===== config.mk =====
export PLATFORM = ihp-sg13g2
export DESIGN_NAME = rr_arbiter
export DESIGN_NICKNAME = d
export VERILOG_FILES = /design/src/rtl/rr_arbiter.sv
export SDC_FILE = /design/constraint.sdc
export NUM_CORES = 1
export LEC_CHECK = 0
export ABC_CLOCK_PERIOD_IN_PS = 4200
export BUFFER_PORTS_ARGS = -buffer_cell sg13g2_buf_2
export CORE_MARGIN = 20
export CORE_UTILIZATION = 45
export CTS_BUF_LIST = sg13g2_buf_16
export DETAILED_ROUTE_END_ITERATION = 10
export MAX_ROUTING_LAYER = Metal4
export PLACE_DENSITY_LB_ADDON = 0.05
export SLEW_MARGIN = 20
export SYNTH_ARGS = -nofsm -noshare
export SYNTH_HDL_FRONTEND = slang
export SYNTH_SLANG_ARGS = --single-unit
export TNS_END_PERCENT = 10

===== constraint.sdc =====
create_clock -name clk -period 4.2 [get_ports clk]
set_clock_uncertainty 0.05 [all_clocks]
set_input_delay 0.84 -clock clk [delete_from_list [all_inputs] [get_ports clk]]
set_output_delay 0.84 -clock clk [all_outputs]
set_load 0.01 [all_outputs]

===== src/rtl/rr_arbiter.sv =====
// rtl/rr_arbiter.sv - round-robin arbiter with registered one-hot grant and hold-limit release
module rr_arbiter #(
    parameter int N        = 8,
    parameter int IDW      = 3,
    parameter int MAX_HOLD = 15
) (
    input  logic           clk,
    input  logic           rst,
    input  logic [N-1:0]   req,
    input  logic           done,
    output logic [N-1:0]   gnt,
    output logic [IDW-1:0] gnt_id,
    output logic           gnt_valid,
    output logic           timeout
);

    typedef enum logic {IDLE, BUSY} state_t;

    state_t         state_q, state_d;
    logic [N-1:0]   gnt_q, gnt_d;
    logic [IDW-1:0] gnt_id_q, gnt_id_d;
    logic [IDW-1:0] last_id_q, last_id_d;
    logic [7:0]     hold_cnt_q, hold_cnt_d;
    logic           timeout_q, timeout_d;

    logic [IDW-1:0] sel;
    logic [IDW-1:0] srch_idx;
    logic           sel_found;
    logic           rel_done, rel_drop, rel_max;

    // Search starts just past the last owner and wraps at N-1.
    always_comb begin
        sel       = '0;
        sel_found = 1'b0;
        srch_idx  = '0;
        for (int i = 0; i < N; i++) begin
            srch_idx = IDW'((int'(last_id_q) + 1 + i) % N);
            if (!sel_found && req[srch_idx]) begin
                sel       = srch_idx;
                sel_found = 1'b1;
            end
        end
    end

    assign rel_done = done;
    assign rel_drop = !req[gnt_id_q];
    assign rel_max  = (hold_cnt_q == 8'(MAX_HOLD));

    always_comb begin
        state_d    = state_q;
        gnt_d      = gnt_q;
        gnt_id_d   = gnt_id_q;
        last_id_d  = last_id_q;
        hold_cnt_d = hold_cnt_q;
        timeout_d  = 1'b0;
        case (state_q)
            IDLE: begin
                if (sel_found) begin
                    state_d    = BUSY;
                    gnt_d      = {{(N-1){1'b0}}, 1'b1} << sel;
                    gnt_id_d   = sel;
                    last_id_d  = sel;
                    hold_cnt_d = 8'd1;
                end
            end
            BUSY: begin
                if (rel_done || rel_drop || rel_max) begin
                    state_d    = IDLE;
                    gnt_d      = '0;
                    hold_cnt_d = 8'd0;
                    // Only a pure hold-limit release is reported as a timeout.
                    timeout_d  = rel_max && !rel_done && !rel_drop;
                end else begin
                    hold_cnt_d = hold_cnt_q + 8'd1;
                end
            end
            default: state_d = IDLE;
        endcase
    end

    always_ff @(posedge clk or posedge rst) begin
        if (rst) begin
            state_q    <= IDLE;
            gnt_q      <= '0;
            gnt_id_q   <= '0;
            last_id_q  <= IDW'(N - 1);
            hold_cnt_q <= 8'd0;
            timeout_q  <= 1'b0;
        end else begin
            state_q    <= state_d;
            gnt_q      <= gnt_d;
            gnt_id_q   <= gnt_id_d;
            last_id_q  <= last_id_d;
            hold_cnt_q <= hold_cnt_d;
            timeout_q  <= timeout_d;
        end
    end

    assign gnt       = gnt_q;
    assign gnt_id    = gnt_id_q;
    assign gnt_valid = (state_q == BUSY);
    assign timeout   = timeout_q;

endmodule


==> results of run 1 <==
-- routing by layer --
metal,share of wire [%],wire (um),GRT usage (%)
Metal5,0,0,-
Metal3,42,3130,8.36
Metal2,56,4130,16.2
Metal4,2.4,176,0
-- cells by family (layout without fill, tap and decap cells) --
kind of cell | Yosys count | after routing | share of synthesized area [%]
AND/OR/NAND/NOR | 123 | 123 | 27.5
AO/OA/AOI/OAI | 64 | 64 | 16.3
buffers and inverters | 32 | 68 | 10.7
flip-flops | 24 | 24 | 29.0
multiplexers | 20 | 20 | 14.4
XOR/XNOR | 6 | 6 | 2.14
-- Yosys cell counts, types with 3 or more instances --
library cell	number
nand3b_1	5
or2_1	11
dfrbpq_1	24
a22oi_1	6
nand3_1	10
nor2_1	21
and2_1	13
mux2_1	8
a221oi_1	9
buf_2	8
nand2_1	28
a21o_1	6
o21ai_1	29
inv_1	10
mux4_1	11
a21oi_1	14
and3_1	3
xnor2_1	6
nor3_1	8
nand2b_1	11
buf_8	7
-- state kept, by name, summed over array words and instances, names as in the netlist --
signal and cells:
gnt 8, hold_cnt_q 8, gnt_id 3, last_id_q 3
gnt_valid 1, timeout 1
-- critical path, cell delays in order --
cell,delay [ps]
buf_2,70
buf_1,140
or2_1,140
mux4_1,200
a221oi_1,200
nand4_1,200
a21oi_1,170
nor4_2,80
or4_1,280
nor2_2,80
a21o_1,70
-- power by group through the flow --
stage	sequential (W)	combinational [W]	clock (W)
after global placement	0.000445	0.000813	0
final	0.000439	0.000813	0.000236
after global routing	0.000447	0.000900	0.000248
after floorplan	0.000429	0.000719	0
after detailed placement	0.000441	0.000815	0
after CTS	0.000441	0.000816	0.000239
-- per-stage QoR --
stage / utilization (%) / std cells / setup slack [ps]
after floorplan: - / 269 / 1950
after global placement: 47.9 / 300 / 1540
after detailed placement: 47.9 / 300 / 1560
after CTS: 50.5 / 305 / 1710
after global routing: 50.5 / 305 / 1520
final: 50.5 / 305 / 1700
-- worst max path at each step --
stage,start,to,slack (ps),cells after the start
2_1_floorplan,req[1],gnt_id[1],1950,10
3_3_place_gp,req[0],gnt[5],1540,11
3_5_place_dp,req[2],gnt_id[1],1560,11
4_1_cts,req[2],gnt_id[1],1710,11
5_1_grt,req[0],gnt[2],1520,11
6_report,req[1],gnt_id[1],1700,11
-- layout make-up --
class,count,area [um^2]
Clock buffer,5,227
Fill cell,516,4240
Inverter,12,68.9
Multi-Input combinational cell,213,2450
Sequential cell,24,1180
Timing Repair Buffer,51,412
==> metrics.md, run 1 <==
| Metric | Value |
|---|---|
| Reg-to-reg slack, setup | between 1500 and 2000 ps |
| Initial Util | 47.3% |
| Reg-to-reg endpoint | gnt_id[1] |
| Net Sw Power | approximately 0.00055 W |
| Slew of the pin with the lowest slew margin | approximately 300 ps |
| Final hold vios | 0 |
| Via count | 1,989 |
| Antenna diode count | 0 |
| Synthesis Warnings | 1 |
| DP Area | between 4000 and 5000 um^2 |
| Vias per inst | 6.52 |
| Reg power frac | 29.5% |
| Largest area contributor in the netlist | dfrbpq_1 |
| Final Wtd Congestion | 0.603 |
| Slew Viols, Final | 0 |
| # nets final | 318 |
| DRT iter0 DRCs | 82 |
| ANT nets after route | 0 |
| Pwr/cell area | 343 nW/um^2 |
| Clock Latency Late Sink | roughly 130 ps |
| Synth Cell Area | 4060 um^2 |
| Required @ worst endpoint | ~4200 ps |
| Wire length of the first global-routing pass | between 10,000 and 15,000 um |
| Drt pass-1 iters | 4 |
| Post-CTS sizing | 0 |
| Worst Setup Start Kind | primary input |
| Peak Freq | 400 MHz |
| Max Cap Viol | 0 |
| Tightest Hold Check Type | reg -> reg |
| Commonest cells after routing, fill and taps aside | 29 x o21ai_1, 28 x nand2_1, 28 x buf_1 |
| Pwr Total | 0.00149 W |
| # hold bufs at CTS | 0 |
| Max-fanout violation count | 0 |
| Status | finished clean |
| H-tree Lvls | 2 |
| Clock share of power | between 15 and 20% |
| RSZ-0062 raised after global routing | false |
| CTS Root Cell | buf_16 |
| Crit. End Element | register |
| Clock slew at reported path FFs | approximately 20 ps |
| Combinational share of power | a little over half |
| Vias in the first global route | around 2,100 |
| Setup violators final | 0 |
| Register-to-Register Path Depth | 12 |
| Fin crit share | between 50% and 60% |
| Most used DFF post-synth | dfrbpq_1 |
| Hold Worst Slack | 230 ps |
| Total Wirelength | about 7400 um |
| Die area | roughly 18,000 um^2 |
| Chip height | 135 um |
| Net Sw Frac | between 30% and 40% |
| # IOs | 24 |
| Pleak | about 290 nW |
| Worst Hold Path Cells | 2 |
| Core Area | roughly 8600 um^2 |
| Largest net degree at the start of global routing | 9 |
| Post-Syn Instances | approximately 270 |
| Tapcell count | 0 |
| Min Clock Period, post-route | ~2500 ps |
| Layout area overhead | 6.75% |
| Clk sinks | 24 |
| Top-area cell type share of the netlist area | ~29% |
| Post-CTS Setup Bufs | 0 |
| Grt ovf | 0 |
| DR DRC count | 0 |
| Mean post-synth cell area | around 15 um^2 |
| Final HPWL DP | about 6100 um |
| Antenna violations before repair | 0 |
| Fin Setup TNS | 0 ps |
| Mapped Nets | between 200 and 300 |
| CTS Buf Count | 5 |
| Sequential fraction of the synthesis area | a little under 30% |
| Most common cell after layout, fill and taps aside | o21ai_1 |
| Port Buffers | 23 |
| VDD IR max | about 0.003 V |
| Worst r2r src | last_id_q[1] |
| Count of cell types in the netlist | 34 |
| # rows | 24 |
| Critical path type | in -> reg |
| CTS tree | done |
| Die width | about 130 um |
| Final instance area | approximately 4300 um^2 |
| Yosys reg bits | 24 |
| Hold_sp | gnt[1] |
| Cell Int Power | ~0.00094 W |
| Critical path arrival | ~2500 ps |
| Area contributors post-synth | dfrbpq_1 29%, mux4_1 10%, o21ai_1 6.5% |
| Hold EP | gnt[1] |
| Relative slew slack | between 80% and 90% |
| Gr usage total | between 8 and 9% |
| Max Buffers Root-to-Sink | 2 |
| Largest fanout on the critical path | 8 |
| Layout cell share with drive strength beyond 1 | a little under an eighth |
| DR WL/cell | ~24 um |
Power figures use the tool's default switching activity.
==> inputs of run 2 (changes only) <==
--- a/config.mk
+++ b/config.mk
@@ -5,7 +5,8 @@
 export SDC_FILE = /design/constraint.sdc
 export NUM_CORES = 1
 export LEC_CHECK = 0
-export ABC_CLOCK_PERIOD_IN_PS = 4200
+export ABC_AREA = 1
+export ABC_CLOCK_PERIOD_IN_PS = 2200
 export BUFFER_PORTS_ARGS = -buffer_cell sg13g2_buf_2
 export CORE_MARGIN = 20
 export CORE_UTILIZATION = 45
==> constraint.sdc (replaced) <==
create_clock -name clk -period 2.2 [get_ports clk]
set_clock_uncertainty 0.05 [all_clocks]
set_input_delay 0.44 -clock clk [delete_from_list [all_inputs] [get_ports clk]]
set_output_delay 0.44 -clock clk [all_outputs]
set_load 0.01 [all_outputs]
==> run 2 against run 1 <==
Hold slack improved by 11 ps. Flip-flop and latch count unchanged. Final area decreased by 15%. First-iteration DRC count decreased by 15%. Cell count decreased by 0.33%. Via count decreased by 14%. Wire length decreased by 20%. Area after synthesis decreased by 19%. Clock-buffer cell count unchanged. Critical path depth increased by 6. Register-to-register slack got worse by 1600 ps.
==> metrics.md, run 2 <==
| Metric | Value |
|---|---|
| Status | finished clean |
| Worst Slack Setup Final | 209 ps |
| Slew of the pin with the lowest slew margin | ~310 ps |
| Grt ovf | 0 |
| Most used cell, CP | nand2_1 |
| Wire length of the first global-routing pass | about 10000 um |
| # rows | 21 |
| Place WS | roughly 130 ps |
| Post-synth top cells | 75 x nand2_1, 31 x inv_1, 31 x nand3_1 |
| Vias in the first global route | approximately 1,800 |
| # IOs | 24 |
| Final Core Density | 54.8% |
| Most used DFF post-synth | dfrbpq_1 |
| Final HPWL DP | 4880 um |
| Layout cell share with drive strength beyond 1 | ~15% |
| Die area | between 15,000 and 20,000 um^2 |
| Fill cells | 408 |
| Cell with the most instances after synthesis | nand2_1 |
| Start point of the critical path | last_id_q[0] |
| Tightest Hold Check Type | reg -> reg |
| Most common cell after layout, fill and taps aside | nand2_1 |
| Routed Metal2 length | 2900 um |
| Top-area cell type share of the netlist area | 36.0% |
| Critical path type | reg -> reg |
| Gr usage total | 7.38% |
| Largest net degree at the start of global routing | 9 |
| Post-Syn Instances | about 270 |
| H-tree Lvls | 2 |
| Commonest cells after routing, fill and taps aside | 75 x nand2_1, 31 x inv_1, 31 x nand3_1 |
| Setup crit end | gnt[5] |
| Mapped Nets | about 280 |
| Buffers & Inverters on Critical Path | 5 |
| Via count | roughly 1,700 |
| Final hold vios | 0 |
| Count of cell types in the netlist | 28 |
| DR DRC count | 0 |
| Reg-to-reg slack, setup | approximately 210 ps |
| Worst Setup Start Kind | register |
| Drt pass-1 iters | 4 |
| Fin crit share | between 90% and 100% |
| Reg-to-reg endpoint | gnt[5] |
| Port Buffers | 23 |
| Initial Util | around half |
| Largest fanout on the critical path | 8 |
| Max Buffers Root-to-Sink | 2 |
| Vias per inst | ~5.6 |
| CTS tree | done |
| DRT iter0 DRCs | 70 |
| Metal3 usage | 9.82% |
| Chip height | between 100 and 150 um |
| Max-fanout violation count | 0 |
| Area contributors post-synth | dfrbpq_1 36%, nand2_1 17%, nand3_1 8.6% |
| Crit path max-delay family | simple AND/OR/NAND/NOR gates |
| Routing usage on Metal4 | 0% |
| Routed length on Metal4 | 38 um |
| Metal2 global-route usage | a little under an eighth |
| Peak Freq | 502 MHz |
| Critical path, cell by cell | buf_2 > buf_1 > nand2_1 > nand2_1 > nand2_2 > nand3_1 > nand2_2 > nor2_2 > nand3_1 > nor4_2 > nand3_1 > inv_2 > nor2_2 > inv_4 > buf_1 > nand2_1 > nand2_1 |
| Max Cap Viol | 0 |
| Sequential fraction of the synthesis area | 36.0% |
| Register-to-Register Path Depth | 17 |
| Relative slew slack | between 80% and 90% |
| Mean post-synth cell area | between 10 and 15 um^2 |
| CP peak stage delay | between 200 and 250 ps |
| Synth Cell Area | ~3300 um^2 |
| Clock Latency Late Sink | 130 ps |
| Worst r2r src | last_id_q[0] |
| Largest area contributor in the netlist | dfrbpq_1 |
| DR WL/cell | between 15 and 20 um |
| # hold bufs at CTS | 0 |
| Antenna violations before repair | 0 |
| Critical path arrival | 1950 ps |
| Core Area | 6740 um^2 |
| Clk sinks | 24 |
| Slew Viols, Final | 0 |
| Die width | approximately 130 um |
| Antenna diode count | 0 |
| CTS Buf Count | 5 |
| ANT nets after route | 0 |
| Synthesis Warnings | 1 |
| Final Wtd Congestion | around 0.59 |
| CTS Root Cell | buf_16 |
| Worst path depth | 17 |
| Crit-path slowest cell | dfrbpq_1 |
| Setup violators final | 0 |
| Required @ worst endpoint | 2160 ps |
| Tapcell count | 0 |
| Layout area overhead | 13.0% |
| GR peak layer | Metal2 |
| Clock slew at reported path FFs | 20 ps |
| # nets final | around 320 |
| Yosys reg bits | 24 |
| Crit. End Element | register |
| Total Wirelength | a little under 6000 um |
| Metal3 WL post-DR | between 3000 and 4000 um |
| Min Clock Period, post-route | 1990 ps |
-- run 2: cell types whose count changed after synthesis, sizes merged, moves of 9 or more --
| cell | delta |
|---|---|
| o21ai | -19 |
| a221oi | -9 |
| mux2 | -9 |
| mux4 | -11 |
| nand2 | +52 |
| inv | +23 |
| nand3 | +21 |
| and2 | -11 |
| or2 | -10 |
| buf | -16 |
-- run 2: stage by stage --
step	instances	cell area, um^2	TNS [ps]	hold WS, ps
after floorplan	267	3270	0	222
after global placement	298	3460	0	233
after detailed placement	298	3460	0	234
after CTS	303	3690	0	239
after global routing	304	3690	-11.6	264
final	304	3690	0	241
-- run 2: cell families after synthesis --
logic type,Yosys count,synth area share (%)
AOI/OAI and AO/OA,31,9.10
DFF,24,36.0
xor gates and xnor gates,8,3.55
and+or+nand+nor,165,42.0
buffers and inverters,39,9.43
-- run 2: cell type report --
cell class / instances / area, um^2 / area share [%]
Clock buffer: 5 / 227 / 6.14
Inverter: 35 / 201 / 5.45
Multi-Input combinational cell: 204 / 1790 / 48.3
Sequential cell: 24 / 1180 / 31.8
Timing Repair Buffer: 36 / 305 / 8.25
-- run 2: how the worst min path moves through the flow --
stage / endpoint / slack, ps / from / cells past startpoint
after floorplan: hold_cnt_q[2] / 220 / hold_cnt_q[2] / 2
after global placement: hold_cnt_q[2] / 230 / hold_cnt_q[2] / 2
after detailed placement: gnt[4] / 230 / gnt[4] / 2
after CTS: gnt[1] / 240 / gnt[1] / 2
after global routing: hold_cnt_q[1] / 260 / hold_cnt_q[1] / 2
final: gnt[0] / 240 / gnt[0] / 2
-- run 2: routing by layer --
layer / up-vias / part of all wire (%)
Metal5: - / 0
Metal1: 946 / -
Metal2: 757 / 49
Metal3: 11 / 51
Metal4: 0 / 0.64
-- run 2: worst min-delay path: cells and delay by family (launching register included) --
| family | cells | cell delay [ps] |
|---|---|---|
| flip-flops | 1 | 170 |
| AND/OR/NAND/NOR | 2 | 80 |
-- run 2: what timing repair did --
item	CTS	global route
gates resized for setup	0	1
setup buffers	0	1
endpoints found under the setup margin	0	10
hold endpoints to repair	0	0
Power of run 2 is left out: the tool's default activity adds up to more than one toggle a clock period on the data nets, which glitch-free logic cannot reach.
==> inputs of run 3 (changes only) <==
--- a/config.mk
+++ b/config.mk
@@ -10,10 +10,11 @@
 export BUFFER_PORTS_ARGS = -buffer_cell sg13g2_buf_2
 export CORE_MARGIN = 20
 export CORE_UTILIZATION = 45
-export CTS_BUF_LIST = sg13g2_buf_16
+export CTS_BUF_LIST = sg13g2_buf_8
 export DETAILED_ROUTE_END_ITERATION = 10
 export MAX_ROUTING_LAYER = Metal4
 export PLACE_DENSITY_LB_ADDON = 0.05
+export RECOVER_POWER = 50
 export SLEW_MARGIN = 20
 export SYNTH_ARGS = -nofsm -noshare
 export SYNTH_HDL_FRONTEND = slang
==> run 3 against run 2 <==
Cell count unchanged. Die area unchanged. Highest routed layer unchanged. First-iteration DRC count decreased by 20%. Register-to-register slack got worse by 20 ps. Wire length about the same. Final area decreased by 3.5%. Global-route usage increased by 0.16 points. Via count decreased by 0.35%. Maximum frequency decreased by 1.0%. Non-clock buffer count unchanged. Flip-flop and latch count unchanged.
==> metrics.md, run 3 (synthesis gave the netlist of run 2 again) <==
| Metric | Value |
|---|---|
| Status | finished clean |
| Gr usage total | between 7 and 8% |
| Chip height | roughly 130 um |
| Drt pass-1 iters | 4 |
| # IOs | 24 |
| Worst Setup Start Kind | register |
| Clock slew at reported path FFs | ~30 ps |
| Antenna diode count | 0 |
| Clock Latency Late Sink | 140 ps |
| CTS Buf Count | 5 |
| Peak Freq | around 500 MHz |
| Multi-input logic area | between 1500 and 2000 um^2 |
| # rows | 21 |
| Hold Worst Slack | 241 ps |
| Clk sinks | 24 |
| Setup violators final | 0 |
| Metal3 WL post-DR | around 3000 um |
| Port Buffers | 23 |
| Initial Util | 48.5% |
| Largest fanout on the critical path | 8 |
| H-tree Lvls | 2 |
| Required @ worst endpoint | roughly 2200 ps |
| Routed length on Metal4 | between 30 and 40 um |
| Min Clock Period, post-route | 2010 ps |
| Vias in the first global route | roughly 1,800 |
| Vias per inst | between 5 and 6 |
| Tightest Hold Check Type | reg -> reg |
| Wire length of the first global-routing pass | a little under 10,000 um |
| Critical path type | reg -> reg |
| ANT nets after route | 0 |
| Max Buffers Root-to-Sink | 2 |
| Critical path arrival | just under 2000 ps |
| Layout area overhead | 9.05% |
| Crit. End Element | register |
| Final Wtd Congestion | approximately 0.6 |
| Final Core Density | 52.9% |
| Max Cap Viol | 0 |
| Max-fanout violation count | 0 |
| Layout cell share with drive strength beyond 1 | a little under an eighth |
| DR top layer | Metal4 |
| Most common cell after layout, fill and taps aside | nand2_1 |
| Fin crit share | about nine tenths |
| Die area | 15,700 um^2 |
| Seq. cell area | ~1200 um^2 |
| CTS Root Cell | buf_8 |
| Place WS | between 100 and 150 ps |
| Core Area | 6740 um^2 |
| Worst Slack Setup Final | 188 ps |
| Tapcell count | 0 |
| Fill cells | about 410 |
| Antenna violations before repair | 0 |
| Relative slew slack | between 80% and 90% |
| Final HPWL DP | 4880 um |
| DR DRC count | 0 |
| DRT iter0 DRCs | 56 |
| Final hold vios | 0 |
| # nets final | 317 |
| Largest net degree at the start of global routing | 9 |
| Via count | ~1,700 |
| Slew Viols, Final | 0 |
| CTS tree | done |
| # hold bufs at CTS | 0 |
| Routed Metal2 length | 2890 um |
| Total Wirelength | roughly 6000 um |
| Grt ovf | 0 |
| Slew of the pin with the lowest slew margin | 295 ps |
| Die width | about 130 um |
| Commonest cells after routing, fill and taps aside | 75 x nand2_1, 31 x inv_1, 31 x nand3_1 |
| DR WL/cell | a little under 20 um |
[run 3: cell count changes in the layout (fill, tap and decap cells not counted)]
cell	before	now
buf_1	12	23
buf_16	5	0
buf_2	24	13
buf_8	0	5
[run 3: path summary, 6_finish.rpt]
kind	from	to	slack, ps	depth (start not counted)
hold / removal	gnt[3]	gnt[3]	240	2
max in group asynchronous	rst	hold_cnt_q[2]	1070	4
setup reg to reg	last_id_q[0]	gnt[6]	190	17
setup / recovery	last_id_q[0]	gnt[6]	190	17
min in group asynchronous	rst	gnt[2]	580	2
hold reg to reg	gnt[3]	gnt[3]	240	2
[run 3: area by class of cell]
cell class / count / share of cell area, %
repair buffers: 36 / 7.99
inverters: 35 / 5.65
flip-flops and latches: 24 / 33.0
multi-input cells: 204 / 50.1
clock buffers: 5 / 3.31
[run 3: critical path, stage by stage (launching register included)]
cell and delay (ps):
dfrbpq_1 240, buf_2 160, buf_1 100, nand2_1 60
nand2_1 60, nand2_2 50, nand3_1 80, nand2_2 90
nor2_2 100, nand3_1 170, nor4_2 160, nand3_1 150
inv_2 70, nor2_2 50, inv_4 30, buf_1 150
nand2_1 80, nand2_1 40
[run 3: metal layers]
layer	vias up	global-route usage, %
Metal5	-	-
Metal4	0	0
Metal3	12	10.0
Metal2	749	11.8
Metal1	947	-
[run 3: through the flow]
stage | cell area [um^2] | std cells | TNS [ps]
after global routing | 3570 | 304 | -17.5
after global placement | 3460 | 298 | 0
after CTS | 3580 | 303 | 0
after floorplan | 3270 | 267 | 0
after detailed placement | 3460 | 298 | 0
final | 3570 | 304 | 0
[run 3: repair_timing]
action	CTS	global route
gates resized for setup	0	1
setup endpoints to repair	0	11
setup buffers	0	1
Power of run 3 is left out for the same reason.
